`config.mk`:
```
export PLATFORM = asap7
export DESIGN_NAME = posterior_state_serial
export DESIGN_NICKNAME = d
export VERILOG_FILES = /design/src/rtl/posterior_state_serial.sv
export SDC_FILE = /design/constraint.sdc
export NUM_CORES = 2
export LEC_CHECK = 0
export ABC_AREA = 0
export BUFFER_PORTS_ARGS = -buffer_cell BUFx4_ASAP7_75t_R
export CAP_MARGIN = 20
export CORE_ASPECT_RATIO = 0.75
export CORE_MARGIN = 1.2
export CORE_UTILIZATION = 35
export CORNER = BC
export CTS_BUF_LIST = BUFx4_ASAP7_75t_R
export DETAILED_ROUTE_END_ITERATION = 6
export RECOVER_POWER = 50
export SLEW_MARGIN = 20
export SYNTH_ARGS = -nofsm -noshare
export SYNTH_HDL_FRONTEND = slang
export SYNTH_SLANG_ARGS = --single-unit
```
`constraint.sdc`:
```
# times in ps, capacitances in fF
create_clock -name clk -period 1090 [get_ports clk]
set_input_delay 109 -clock clk [delete_from_list [all_inputs] [get_ports clk]]
set_output_delay 109 -clock clk [all_outputs]
set_load 1 [all_outputs]
```
`src/rtl/posterior_state_serial.sv`:
```
// Serial Kalman measurement update: innovation plus 2-state posterior.
// Two shared multipliers and one 2N adder, sequenced by a 6-state FSM.
module posterior_state_serial #(
  parameter int N    = 16,
  parameter int FRAC = 8
) (
  input  logic         clk,
  input  logic         rst_n,
  input  logic         start,
  input  logic [N-1:0] x_prior00,
  input  logic [N-1:0] x_prior10,
  input  logic [N-1:0] h00,
  input  logic [N-1:0] h01,
  input  logic [N-1:0] z,
  input  logic [N-1:0] k00,
  input  logic [N-1:0] k10,
  output logic         busy,
  output logic         done,
  output logic [N-1:0] Y_INNOV,
  output logic [N-1:0] X_POST00,
  output logic [N-1:0] X_POST10
);

  localparam int unsigned W2 = 2 * N;

  localparam logic [2:0] ST_IDLE = 3'd0;
  localparam logic [2:0] ST_HX   = 3'd1;
  localparam logic [2:0] ST_INN  = 3'd2;
  localparam logic [2:0] ST_KY   = 3'd3;
  localparam logic [2:0] ST_UP0  = 3'd4;
  localparam logic [2:0] ST_UP1  = 3'd5;

  logic [2:0]    st, st_nxt;
  logic [N-1:0]  xp00_q, xp10_q, z_q, k00_q, k10_q;
  logic [N-1:0]  m0a, m0b, m1a, m1b;
  logic [W2-1:0] hx_q, ky0_q, ky1_q;

  logic signed [W2-1:0] m0a_x, m0b_x, m1a_x, m1b_x;
  logic signed [W2-1:0] p0, p1;
  logic [W2-1:0] z_sh, xp00_sh, xp10_sh;
  logic [W2-1:0] add_a, add_b, sum;
  logic          add_ci;
  logic [N-1:0]  aligned;
  logic          sum_unused;

  // Shared multipliers: operands sign-extended so the 2N result is exact
  assign m0a_x = {{N{m0a[N-1]}}, m0a};
  assign m0b_x = {{N{m0b[N-1]}}, m0b};
  assign m1a_x = {{N{m1a[N-1]}}, m1a};
  assign m1b_x = {{N{m1b[N-1]}}, m1b};
  assign p0    = m0a_x * m0b_x;
  assign p1    = m1a_x * m1b_x;

  assign z_sh    = {{(N-FRAC){z_q[N-1]}}, z_q, {FRAC{1'b0}}};
  assign xp00_sh = {{(N-FRAC){xp00_q[N-1]}}, xp00_q, {FRAC{1'b0}}};
  assign xp10_sh = {{(N-FRAC){xp10_q[N-1]}}, xp10_q, {FRAC{1'b0}}};

  // Single adder; subtraction is a + ~b + 1 through the carry-in
  always_comb begin
    add_a  = '0;
    add_b  = '0;
    add_ci = 1'b0;
    case (st)
      ST_HX:  begin add_a = p0;      add_b = p1;      end
      ST_INN: begin add_a = z_sh;    add_b = ~hx_q;   add_ci = 1'b1; end
      ST_UP0: begin add_a = xp00_sh; add_b = ky0_q;   end
      ST_UP1: begin add_a = xp10_sh; add_b = ky1_q;   end
      default: ;
    endcase
  end

  assign sum        = add_a + add_b + W2'(add_ci);
  assign aligned    = sum[FRAC+N-1:FRAC];
  assign sum_unused = ^{sum[W2-1:FRAC+N], sum[FRAC-1:0]};

  always_ff @(posedge clk or negedge rst_n) begin
    if (!rst_n) st <= ST_IDLE;
    else        st <= st_nxt;
  end

  always_comb begin
    st_nxt = ST_IDLE;
    case (st)
      ST_IDLE: st_nxt = start ? ST_HX : ST_IDLE;
      ST_HX:   st_nxt = ST_INN;
      ST_INN:  st_nxt = ST_KY;
      ST_KY:   st_nxt = ST_UP0;
      ST_UP0:  st_nxt = ST_UP1;
      ST_UP1:  st_nxt = ST_IDLE;
      default: st_nxt = ST_IDLE;
    endcase
  end

  // Datapath and registered outputs
  always_ff @(posedge clk or negedge rst_n) begin
    if (!rst_n) begin
      xp00_q   <= '0;
      xp10_q   <= '0;
      z_q      <= '0;
      k00_q    <= '0;
      k10_q    <= '0;
      m0a      <= '0;
      m0b      <= '0;
      m1a      <= '0;
      m1b      <= '0;
      hx_q     <= '0;
      ky0_q    <= '0;
      ky1_q    <= '0;
      busy     <= 1'b0;
      done     <= 1'b0;
      Y_INNOV  <= '0;
      X_POST00 <= '0;
      X_POST10 <= '0;
    end else begin
      done <= 1'b0;
      case (st)
        ST_IDLE: begin
          if (start) begin
            xp00_q <= x_prior00;
            xp10_q <= x_prior10;
            z_q    <= z;
            k00_q  <= k00;
            k10_q  <= k10;
            m0a    <= h00;
            m0b    <= x_prior00;
            m1a    <= h01;
            m1b    <= x_prior10;
            busy   <= 1'b1;
          end
        end
        ST_HX: hx_q <= sum;
        ST_INN: begin
          Y_INNOV <= aligned;
          m0a     <= k00_q;
          m0b     <= aligned;
          m1a     <= k10_q;
          m1b     <= aligned;
        end
        ST_KY: begin
          ky0_q <= p0;
          ky1_q <= p1;
          m0a   <= '0;
          m0b   <= '0;
          m1a   <= '0;
          m1b   <= '0;
        end
        ST_UP0: X_POST00 <= aligned;
        ST_UP1: begin
          X_POST10 <= aligned;
          done     <= 1'b1;
          busy     <= 1'b0;
        end
        default: ;
      endcase
    end
  end

endmodule

```
`asap7_excerpts/config.mk`:
```
# Some lines of asap7/config.mk
# A value set with ?= is a default, which the design's own settings replace.
export DONT_USE_CELLS          = *x1p*_ASAP7* *xp*_ASAP7*
export DONT_USE_CELLS          += SDF* ICG*
export MIN_ROUTING_LAYER       ?= M2
export MIN_CLK_ROUTING_LAYER   ?= M4
export MAX_ROUTING_LAYER       ?= M7
```
`asap7_excerpts/tech.lef`:
```
# Some lines of asap7/lef/asap7_tech_1x_201209.lef
LAYER M1
  TYPE ROUTING ;
  DIRECTION VERTICAL ;
  PITCH 0.036 ;
  WIDTH 0.018 ;
END M1
LAYER M2
  TYPE ROUTING ;
  DIRECTION HORIZONTAL ;
  WIDTH 0.018 ;
  PITCH 0.045 0.036 ;
END M2
LAYER M3
  TYPE ROUTING ;
  DIRECTION VERTICAL ;
  PITCH 0.036 ;
  WIDTH 0.018 ;
END M3
LAYER M4
  TYPE ROUTING ;
  DIRECTION HORIZONTAL ;
  PITCH 0.048 ;
  WIDTH 0.024 ;
END M4
LAYER M5
  TYPE ROUTING ;
  DIRECTION VERTICAL ;
  PITCH 0.048 ;
  WIDTH 0.024 ;
END M5
LAYER M6
  TYPE ROUTING ;
  DIRECTION HORIZONTAL ;
  PITCH 0.064 ;
  WIDTH 0.032 ;
END M6
LAYER M7
  TYPE ROUTING ;
  DIRECTION VERTICAL ;
  PITCH 0.064 ;
  WIDTH 0.032 ;
  TYPE ROUTING ;
  DIRECTION VERTICAL ;
END M7
# Some lines of asap7/lef/asap7sc7p5t_28_R_1x_220121a.lef
SITE asap7sc7p5t
  CLASS CORE ;
  SIZE 0.054 BY 0.270 ;
END asap7sc7p5t
```
`asap7_excerpts/setRC.tcl`:
```
# Some lines of asap7/setRC.tcl
# Resistance in kohm and capacitance in fF, per um of wire. Final timing uses extracted values instead.
set_layer_rc -layer M2 -resistance 4.62311E-02 -capacitance 1.84542E-01
set_layer_rc -layer M3 -resistance 3.63251E-02 -capacitance 1.53955E-01
set_layer_rc -layer M4 -resistance 2.03083E-02 -capacitance 1.89434E-01
set_layer_rc -layer M5 -resistance 1.93005E-02 -capacitance 1.71593E-01
set_layer_rc -layer M6 -resistance 1.18619E-02 -capacitance 1.76146E-01
set_layer_rc -layer M7 -resistance 1.25311E-02 -capacitance 1.47030E-01
set_wire_rc -signal -resistance 3.23151E-02 -capacitance 1.73323E-01
set_wire_rc -clock -resistance 5.13971E-02 -capacitance 1.44549E-01
```
`asap7_excerpts/cells.lib`:
```
/* Parts of the Liberty data used for synthesis and timing (excerpt, values as in the source).
   Cells: for some kinds of gate, the type with the most total area after synthesis. It also covers
   part of the worst setup path after layout. Delay tables are given for some arcs of that path.
   Where several tables fit an arc's edges, the slowest sets its delay; tables that set no delay on
   this path are left out. Further tables are examples, with their first few index points only. All
   files have the units and conditions of the first. Everything else is left out. */
/* asap7/lib/NLDM/asap7sc7p5t_AO_RVT_FF_nldm_211120.lib.gz */
library (asap7sc7p5t_AO_RVT_FF_nldm_211120) {
  delay_model : table_lookup;
  capacitive_load_unit (1,ff);
  leakage_power_unit : "1pW";
  time_unit : "1ps";
  voltage_unit : "1V";
  nom_temperature : 0;
  nom_voltage : 0.77;
  operating_conditions (PVT_0P77V_0C) {
    process : 1;
    temperature : 0;
    voltage : 0.77;
  }
  lu_table_template (delay_template_7x7_x1) {
    variable_1 : input_net_transition;
    variable_2 : total_output_net_capacitance;
  }
  cell (AO21x1_ASAP7_75t_R) {
    area : 0.08748;
    pin (Y) {
      direction : output;
      function : "(A1 * A2) + (B)";
      timing () {
        related_pin : "A2";
        timing_sense : positive_unate;
        timing_type : combinational;
        cell_fall (delay_template_7x7_x1) {
          index_1 ("5, 10, 20, 40, 80, 160, 320");
          index_2 ("0.72, 1.44, 2.88, 5.76, 11.52, 23.04, 46.08");
          values ( \
            "13.5205, 15.6911, 19.4653, 26.3651, 39.7711, 66.3741, 119.53", \
            "14.8948, 17.0571, 20.8193, 27.7271, 41.1169, 67.7302, 120.902", \
            "17.4909, 19.6835, 23.4778, 30.3877, 43.7983, 70.4115, 123.585", \
            "21.1703, 23.4258, 27.2584, 34.3194, 47.8001, 74.4034, 127.569", \
            "26.5069, 28.8672, 32.8303, 39.9146, 53.4545, 80.2446, 133.423", \
            "34.1768, 36.7735, 40.9373, 48.097, 61.5962, 88.3598, 141.811", \
            "45.7735, 48.6897, 53.2838, 60.7222, 74.4077, 100.927, 154.238" \
          );
        }
      }
    }
    pin (A1) {
      direction : input;
      capacitance : 0.620008;
    }
    pin (A2) {
      direction : input;
      capacitance : 0.634173;
    }
    pin (B) {
      direction : input;
      capacitance : 0.634463;
    }
  }
}
/* asap7/lib/NLDM/asap7sc7p5t_INVBUF_RVT_FF_nldm_220122.lib.gz */
library (asap7sc7p5t_INVBUF_RVT_FF_nldm_211120) {
  cell (INVx1_ASAP7_75t_R) {
    area : 0.04374;
    leakage_power () {
      value : 32.6162;
    }
    pin (Y) {
      direction : output;
      function : "!A";
    }
    pin (A) {
      direction : input;
      capacitance : 0.683716;
    }
  }
}
/* asap7/lib/NLDM/asap7sc7p5t_SIMPLE_RVT_FF_nldm_211120.lib.gz */
library (asap7sc7p5t_SIMPLE_RVT_FF_nldm_250407) {
  lu_table_template (delay_template_7x7) {
    variable_1 : input_net_transition;
    variable_2 : total_output_net_capacitance;
  }
  cell (FAx1_ASAP7_75t_R) {
    area : 0.20412;
    cell_leakage_power : 145.43;
    leakage_power () {
      value : 145.43;
    }
    pin (CON) {
      direction : output;
      function : "(!A * !B) + (!A * !CI) + (!B * !CI)";
    }
    pin (SN) {
      direction : output;
      function : "(A * B * !CI) + (A * !B * CI) + (!A * B * CI) + (!A * !B * !CI)";
    }
    pin (A) {
      direction : input;
      capacitance : 2.04328;
    }
    pin (B) {
      direction : input;
      capacitance : 2.24198;
    }
    pin (CI) {
      direction : input;
      capacitance : 1.65129;
    }
  }
  cell (NOR2x1_ASAP7_75t_R) {
    area : 0.08748;
    cell_leakage_power : 45.8729;
    leakage_power () {
      value : 45.8729;
    }
    pin (Y) {
      direction : output;
      function : "(!A * !B)";
    }
    pin (A) {
      direction : input;
      capacitance : 1.08944;
    }
    pin (B) {
      direction : input;
      capacitance : 1.10419;
    }
  }
  cell (XNOR2x2_ASAP7_75t_R) {
    area : 0.16038;
    cell_leakage_power : 154.365;
    leakage_power () {
      value : 154.365;
    }
    pin (Y) {
      direction : output;
      function : "(A * B) + (!A * !B)";
      timing () {
        related_pin : "A";
        timing_sense : positive_unate;
        timing_type : combinational;
        when : "B";
        cell_fall (delay_template_7x7) {
          index_1 ("5, 10, 20, 40, 80, 160, 320");
          index_2 ("1.44, 2.88, 5.76, 11.52, 23.04, 46.08, 92.16");
          values ( \
            "19.1908, 21.7799, 26.0203, 33.4088, 47.1331, 73.9923, 127.512", \
            "20.3471, 22.9369, 27.1936, 34.5865, 48.3109, 75.1787, 128.693", \
            "22.6129, 25.1896, 29.4465, 36.849, 50.5822, 77.4569, 130.965", \
            "26.4288, 29.0788, 33.386, 40.836, 54.5999, 81.4859, 134.965", \
            "32.181, 34.9528, 39.3956, 46.9891, 60.845, 87.7633, 141.251", \
            "40.812, 43.7917, 48.5081, 56.3657, 70.256, 97.2051, 150.784", \
            "53.9409, 57.2352, 62.3447, 70.5656, 84.826, 111.843, 165.368" \
          );
        }
      }
    }
    pin (A) {
      direction : input;
      capacitance : 1.08224;
    }
    pin (B) {
      direction : input;
      capacitance : 1.01434;
    }
  }
}
/* asap7/lib/NLDM/asap7sc7p5t_SEQ_RVT_FF_nldm_220123.lib */
library (asap7sc7p5t_SEQ_RVT_FF_nldm_220123) {
  power_lut_template (passive_power_template_7x1) {
    variable_1 : input_transition_time;
  }
  cell (DFFASRHQNx1_ASAP7_75t_R) {
    area : 0.37908;
    leakage_power () {
      value : 190.671;
    }
    pin (QN) {
      direction : output;
      function : "IQN";
    }
    pin (CLK) {
      direction : input;
      capacitance : 0.503152;
      internal_power () {
        when : "(!D * !RESETN * !SETN * !QN)";
        rise_power (passive_power_template_7x1) {
          index_1 ("5, 10");
          values ( \
            "0.3345, 0.32966" \
          );
        }
      }
    }
    pin (D) {
      direction : input;
      capacitance : 0.623429;
    }
    pin (RESETN) {
      direction : input;
      capacitance : 0.802909;
    }
    pin (SETN) {
      direction : input;
      capacitance : 1.16446;
    }
    ff (IQN,IQNN) {
      clear : "!SETN";
      clocked_on : "CLK";
      next_state : "!D";
      preset : "!RESETN";
    }
  }
}
```
## Word-level counts from Yosys, hierarchy flattened

Index checks and enable logic that the tools add are counted.

- Bits in registers: 293
- Input port bits: 115
- Output and inout bits: 50
- Word-level logic and storage cells: 51

- $add $sub $neg: 2
- Multiply operators: 2
- Eq/ne operators: 6
- Mux-type cells: 16
- Bitwise logic cells: 1
- Reduce and logical (&&, ||, !) cells: 6

Operators by type and width:

| cell | count |
|---|---|
| $pmux W32 S4 | 2 |
| $pmux W16 S3 | 4 |
| $mul A16 B16 Y32 | 2 |
| $mux W16 | 4 |
| $add A32 B1 Y32 | 1 |
| $add A32 B32 Y32 | 1 |
| $not A32 Y32 | 1 |
| $pmux W3 S5 | 1 |
| $eq A3 B2 Y1 const B | 2 |
| $eq A3 B3 Y1 const B | 2 |
| $reduce_and A2 Y1 | 3 |
| $mux W1 | 4 |
| $eq A3 B1 Y1 const B | 1 |
| $logic_not A3 Y1 | 1 |
| $reduce_bool A3 Y1 | 1 |
| $ne A2 B2 Y1 const B | 1 |
| $pmux W1 S2 | 1 |
| $reduce_bool A2 Y1 | 1 |

## Depth between registers and ports, before layout

- Depth in word-level cells: 5
- Depth in mapped cells: 36
- Gate-level depth less buffers: 31

## Worst setup path after synthesis

Ideal clock, no wire load.

- Kind: flip-flop to flip-flop
- Start point: register m0b[2]
- End point: register m0b[15]
- Library setup time: 15.6 ps
- Arrival time: 808.1 ps
- Required time: 1074.4 ps
- Path slack: 266.3 ps
- Cell stages (with the launch flop): 33
- Buffers on the path: 2
- Period minus slack after synthesis: 823.7 ps
- Cells stage by stage: DFFASRHQNx1 > BUFx2 > BUFx2 > NOR2x1 > FAx1 > XOR2x2 > AND3x1 > NOR2x1 > FAx1 > INVx1 > FAx1 > INVx1 > FAx1 > INVx1 > FAx1 > INVx1 > FAx1 > MAJx2 > AO21x1 > AO221x1 > AOI221x1 > AOI21x1 > OR2x2 > MAJx2 > MAJx2 > XNOR2x2 > AO222x2 > XOR2x2 > OA211x2 > AO221x1 > AO32x1 > XOR2x2 > AOI22x1

- Cells in the longest elaborated chain, start to end: 5

RTL lines:

| what | RTL line | RTL |
|---|---|---|
| from (decl) | 35 | `logic [N-1:0] m0a, m0b, m1a, m1b;` |
| from (signal assigned) | 125 | `m0b <= x_prior00;` |
| from (signal assigned) | 135 | `m0b <= aligned;` |
| $mul A16 B16 Y32 | 51 | `assign p0 = m0a_x * m0b_x;` |
| $pmux W32 S4 | 63 | `case (st)` |
| $add A32 B32 Y32 | 72 | `assign sum = add_a + add_b + W2'(add_ci);` |
| $add A32 B1 Y32 | 72 |  |
| $pmux W16 S3 | 116 | `case (st)` |

No other way between the ends.
A chain may end at the register's enable or synchronous reset.

## Worst setup path after layout

- Start point: register m1a[4]
- End point: register X_POST00[14]

- Cells in the longest elaborated chain, start to end: 4

RTL lines:

| what | RTL line | RTL |
|---|---|---|
| from (decl) | 35 |  |
| from (signal assigned) | 136 | `m1a <= k10_q;` |
| $mul A16 B16 Y32 | 52 | `assign p1 = m1a_x * m1b_x;` |
| $pmux W32 S4 | 63 |  |
| $add A32 B32 Y32 | 72 |  |
| $add A32 B1 Y32 | 72 |  |
| to (signal assigned) | 147 | `ST_UP0: X_POST00 <= aligned;` |
| to (decl) | 20 | `output logic [N-1:0] X_POST00,` |

No other way between the ends.

## Cells and area after synthesis, for the excerpt's cell types

Cells by type:

| library cell | count | total area (µm²) |
|---|---|---|
| DFFASRHQNx1 | 269 | 101.973 |
| FAx1 | 359 | 73.279 |
| NOR2x1 | 547 | 47.852 |
| INVx1 | 715 | 31.274 |
| XNOR2x2 | 174 | 27.906 |
| AO21x1 | 238 | 20.820 |
| types not in the excerpt (37) | 1236 | 127.342 |
| total | 3538 | 430.445 |

## Cell delays on the worst setup path of the routed design

Extracted parasitics: loads include the wires, and delays are computed at the effective capacitance, not at the whole load.

- Kind: flip-flop to flip-flop
- Clock arrival at the launching flip-flop: 75.0 ps

Arcs:

| library cell | pins | transitions | input wire delay (ps) | input transition (ps) | load capacitance (fF) | cell delay (ps) |
|---|---|---|---|---|---|---|
| DFFASRHQNx1 | CLK -> QN | rise -> rise | 0.0 | 13.2 | 23.93 | 105.5 |
| NOR2x1 | B -> Y | rise -> fall | 3.3 | 156.7 | 1.68 | 25.5 |
| FAx1 | CI -> CON | fall -> rise | 0.1 | 33.6 | 1.43 | 25.8 |
| FAx1 | CON -> SN | rise -> fall | 0.0 | 35.9 | 0.83 | 13.8 |
| INVx1 | A -> Y | fall -> rise | 0.1 | 25.1 | 2.11 | 14.8 |
| FAx1 | A -> SN | rise -> fall | 0.1 | 18.9 | 6.14 | 95.4 |
| INVx1 | A -> Y | fall -> rise | 0.5 | 123.4 | 3.80 | 39.0 |
| AND3x1 | A -> Y | rise -> rise | 0.2 | 50.3 | 2.51 | 30.4 |
| FAx1 | B -> SN | rise -> fall | 0.3 | 20.5 | 2.31 | 50.2 |
| XOR2x2 | A -> Y | fall -> rise | 0.2 | 49.5 | 2.38 | 34.4 |
| FAx1 | B -> SN | rise -> fall | 0.2 | 12.4 | 5.49 | 85.2 |
| XOR2x2 | A -> Y | fall -> rise | 0.9 | 111.1 | 2.99 | 43.0 |
| (+4 left out) | - | - | - | - | - | - |
| FAx1 | A -> CON | fall -> rise | 0.1 | 17.5 | 2.72 | 27.7 |
| INVx1 | A -> Y | rise -> fall | 0.3 | 45.8 | 2.10 | 16.2 |
| FAx1 | A -> CON | fall -> rise | 0.1 | 21.0 | 2.32 | 26.5 |
| OAI21x1 | A1 -> Y | rise -> fall | 0.1 | 41.7 | 1.19 | 10.6 |
| MAJx2 | C -> Y | fall -> fall | 0.1 | 13.6 | 2.02 | 22.6 |
| AO21x1 | A2 -> Y | fall -> fall | 0.3 | 11.1 | 2.64 | 20.3 |
| OA21x2 | A1 -> Y | fall -> fall | 0.4 | 16.9 | 2.35 | 21.0 |
| AO221x1 | A1 -> Y | fall -> fall | 0.3 | 10.8 | 2.29 | 26.4 |
| AO32x1 | A3 -> Y | fall -> fall | 0.4 | 17.0 | 0.59 | 24.2 |
| OA211x2 | B -> Y | fall -> fall | 0.0 | 8.0 | 1.15 | 25.9 |
| XNOR2x2 | A -> Y | fall -> fall | 0.1 | 10.3 | 8.29 | 29.7 |
| AOI21x1 | A2 -> Y | fall -> rise | 1.7 | 27.6 | 0.74 | 11.6 |

- Arrival time: 997.4 ps
- Required time: 1149.2 ps
- Path slack: 151.8 ps

==> metrics.yaml <==
outcome:
  run_status: "finished, violations left"
  violations: "max-capacitance violations, max-slew violations"
synthesis:
  synth_cell_types: 43
  synth_seq_cells: 269
  synth_warnings: 1
  synthSimpleGateAreaFrac: 0.223
  synth_comb_area_leader: "simple AND/OR/NAND/NOR gates"
  synth.avg_cell_area_um2: 0.122
  synth_xor_area_frac: 0.0973
  yosys.area_share.adder: 0.184
  synthesis.area_um2: 430
  ys_seq_area_frac: 0.237
  synth_cells: 3538
  synth_compound_area_frac: 0.149
floorplan:
  core_um2: 1210
  fp-row-count: 111
  die_h_um: 32.8
  num_io_pins: 165
  die_area_um2: 1410
  die_w_um: 42.9
  start_util: 0.355
cells_and_area:
  regArea_um2: 102
  multi_input_area_um2: 281
  layout.nets: 4310
  n_fill_cell: 6036
  design_area_um2: 462
  layout-drive-gt1-share: 0.264
  syn_to_final_growth_pct: 7.22
  mostFrequentLayoutCells: "INVx1 (715), NOR2x1 (547), FAx1 (359)"
  mostFrequentLayoutCell: "INVx1"
  utilization: 0.381
  n_antenna_cell: 0
worst_hold_path:
  hold_class: "reg -> reg"
  hold_depth: 1
route:
  antenna_left: 0
  dr_wl_m4_um: 1420
  wl_per_cell_um: 2.73
  vias: 30718
  drcViolationCount: 0
  m3_length_um: 5180
  highest_layer: "M6"
  wl_um: 11300
  first_iter_violations: 864
  drt-pass1-iter-count: 5
  m2Wirelength_um: 4420
  routed_via_density: 7.41
setup_path:
  cp_max_fo: 18
  ff2ff_path_depth: 26
  crit_type: "reg -> reg"
  crit_required_ps: 1149
  cp.arrival_ps: 997
  critPathCaptureType: "flop"
  critPathLaunchType: "flop"
place:
  preCtsSetupSlack_ps: 159
  gp_congestion: 0.601
  io_buffers: 164
  postPlaceCellArea_um2: 454
  hpwlAfterDp_um: 8690
sta:
  setup_viol: 0
  hold_viol: 0
  fmax_mhz: 1070
  max_slew_margin: -0.846
  post-route-period-util: 0.861
  period_minus_slack_ps: 938
  skew_ps: 6.23
  setup_ws_ps: 152
  drv_slew: 122
  fin_tns_setup_ps: 0
  grt_setup_unrepaired: "no"
  worst_pin_slew_ps: 591
clocking:
  cts_htree_levels: 2
  hold_buffers: 0
  clk_latency_ps: 77
  cts-root-buf: "BUFx4"
  path_clk_slew_ps: 15
  numCtsBuffers: 47
  ctsResizeCount: 0
  cts_setup_buffers: 0
  clockBufferDepth: 3
  cts.sinks: 269
  cts_tree: "built"
global_route:
  grt_max_degree: 116
  grt_remaining_overflow: 0
  groute.usage.overall: 0.0960
  grt_pass1_wl_um: 16800
  grt_pass1_vias: 27408
job:
  max-cap-violations: 1
==> critical path, stage by stage, from the launching register on <==
cell and delay [ps]:
DFFASRHQNx1 106, NOR2x1 25, FAx1 40, INVx1 15
FAx1 95, INVx1 39, AND3x1 30, FAx1 50
XOR2x2 34, FAx1 85, XOR2x2 43, XNOR2x2 27
AO221x1 25, FAx1 20, INVx1 14, FAx1 28
INVx1 16, FAx1 26, OAI21x1 11, MAJx2 23
AO21x1 20, OA21x2 21, AO221x1 26, AO32x1 24
OA211x2 26, XNOR2x2 30, AOI21x1 12
==> cells by family (layout without fill, tap and decap cells) <==
family / count (synthesis) / in the layout
simple gates: 1086 / 1086
buf+inv: 934 / 993
compound gates: 584 / 584
fa+ha+maj: 403 / 403
flops: 269 / 269
xor+xnor: 261 / 261
other cells: 1 / 269
==> layer usage <==
layer | up-vias | GRT usage
M4 | 223 | 0.0320
M5 | 2 | 0.0144
M7 | - | 0
M3 | 2117 | 0.181
M6 | 0 | 0
M1 | 10357 | -
M2 | 18019 | 0.243
==> final cells by class <==
cell class / count / area share
Multi-Input combinational cell: 2334 / 0.609
Sequential cell: 269 / 0.221
Inverter: 715 / 0.0678
Timing Repair Buffer: 200 / 0.0431
Tie cell: 269 / 0.0255
Tap cell: 278 / 0.0176
Clock buffer: 63 / 0.0139
Clock inverter: 15 / 0.00193
==> through the flow <==
stage,std cells,hold slack (ps)
floorplan,3806,37.0
global placement,4064,38.2
detailed placement,4064,38.7
CTS,4142,38.9
global route,4143,39.7
finish,4143,39.0
==> registers in the layout, summed over array words and instances, names as in the netlist, 3 cells and up <==
name	count
X_POST00	16
X_POST10	16
Y_INNOV	16
hx_q	24
k00_q	16
k10_q	16
ky0_q	24
ky1_q	24
m0a	16
m0b	16
m1a	16
m1b	16
st	3
xp00_q	16
xp10_q	16
z_q	16
==> synthesized netlist by cell type, drive strengths merged <==
library cell / instances / area share
AND2: 164 / 0.033
AND3: 75 / 0.015
AND4: 1 / 0.00024
AND5: 1 / 0.00027
AO21: 238 / 0.048
AO211: 4 / 0.0022
AO22: 7 / 0.0021
AO221: 30 / 0.010
AO222: 14 / 0.0057
AO31: 6 / 0.0033
AO32: 14 / 0.0038
AOI21: 43 / 0.012
AOI211: 5 / 0.0020
AOI22: 15 / 0.0051
AOI221: 1 / 0.00047
BUF: 219 / 0.037
DFFASRHQN: 269 / 0.24
FA: 359 / 0.17
INV: 715 / 0.073
MAJ: 44 / 0.013
NAND2: 114 / 0.023
NAND3: 3 / 0.0011
NOR2: 547 / 0.11
NOR3: 2 / 0.00075
OA21: 107 / 0.025
OA211: 32 / 0.0087
OA22: 5 / 0.0017
OA221: 1 / 0.00054
OA222: 2 / 0.00081
OA31: 3 / 0.0015
OA33: 1 / 0.00034
OAI21: 48 / 0.013
OAI22: 8 / 0.0027
OR2: 100 / 0.021
OR3: 58 / 0.012
OR4: 21 / 0.0050
TIEHI: 1 / 0.00010
XNOR2: 177 / 0.066
XOR2: 84 / 0.031
==> path summary, 6_finish.rpt <==
kind	from	endpoint	slack, ps
setup / recovery	m1a[4]	X_POST00[14]	152
hold / removal	xp00_q[1]	xp00_q[1]	39
setup reg to reg	m1a[4]	X_POST00[14]	152
hold reg to reg	xp00_q[1]	xp00_q[1]	39
max in group asynchronous	rst_n	k10_q[12]	724
min in group asynchronous	rst_n	k00_q[11]	64
Power is not shown: default switching activity piles up to over one toggle a cycle in this logic, so the estimate is an artifact.
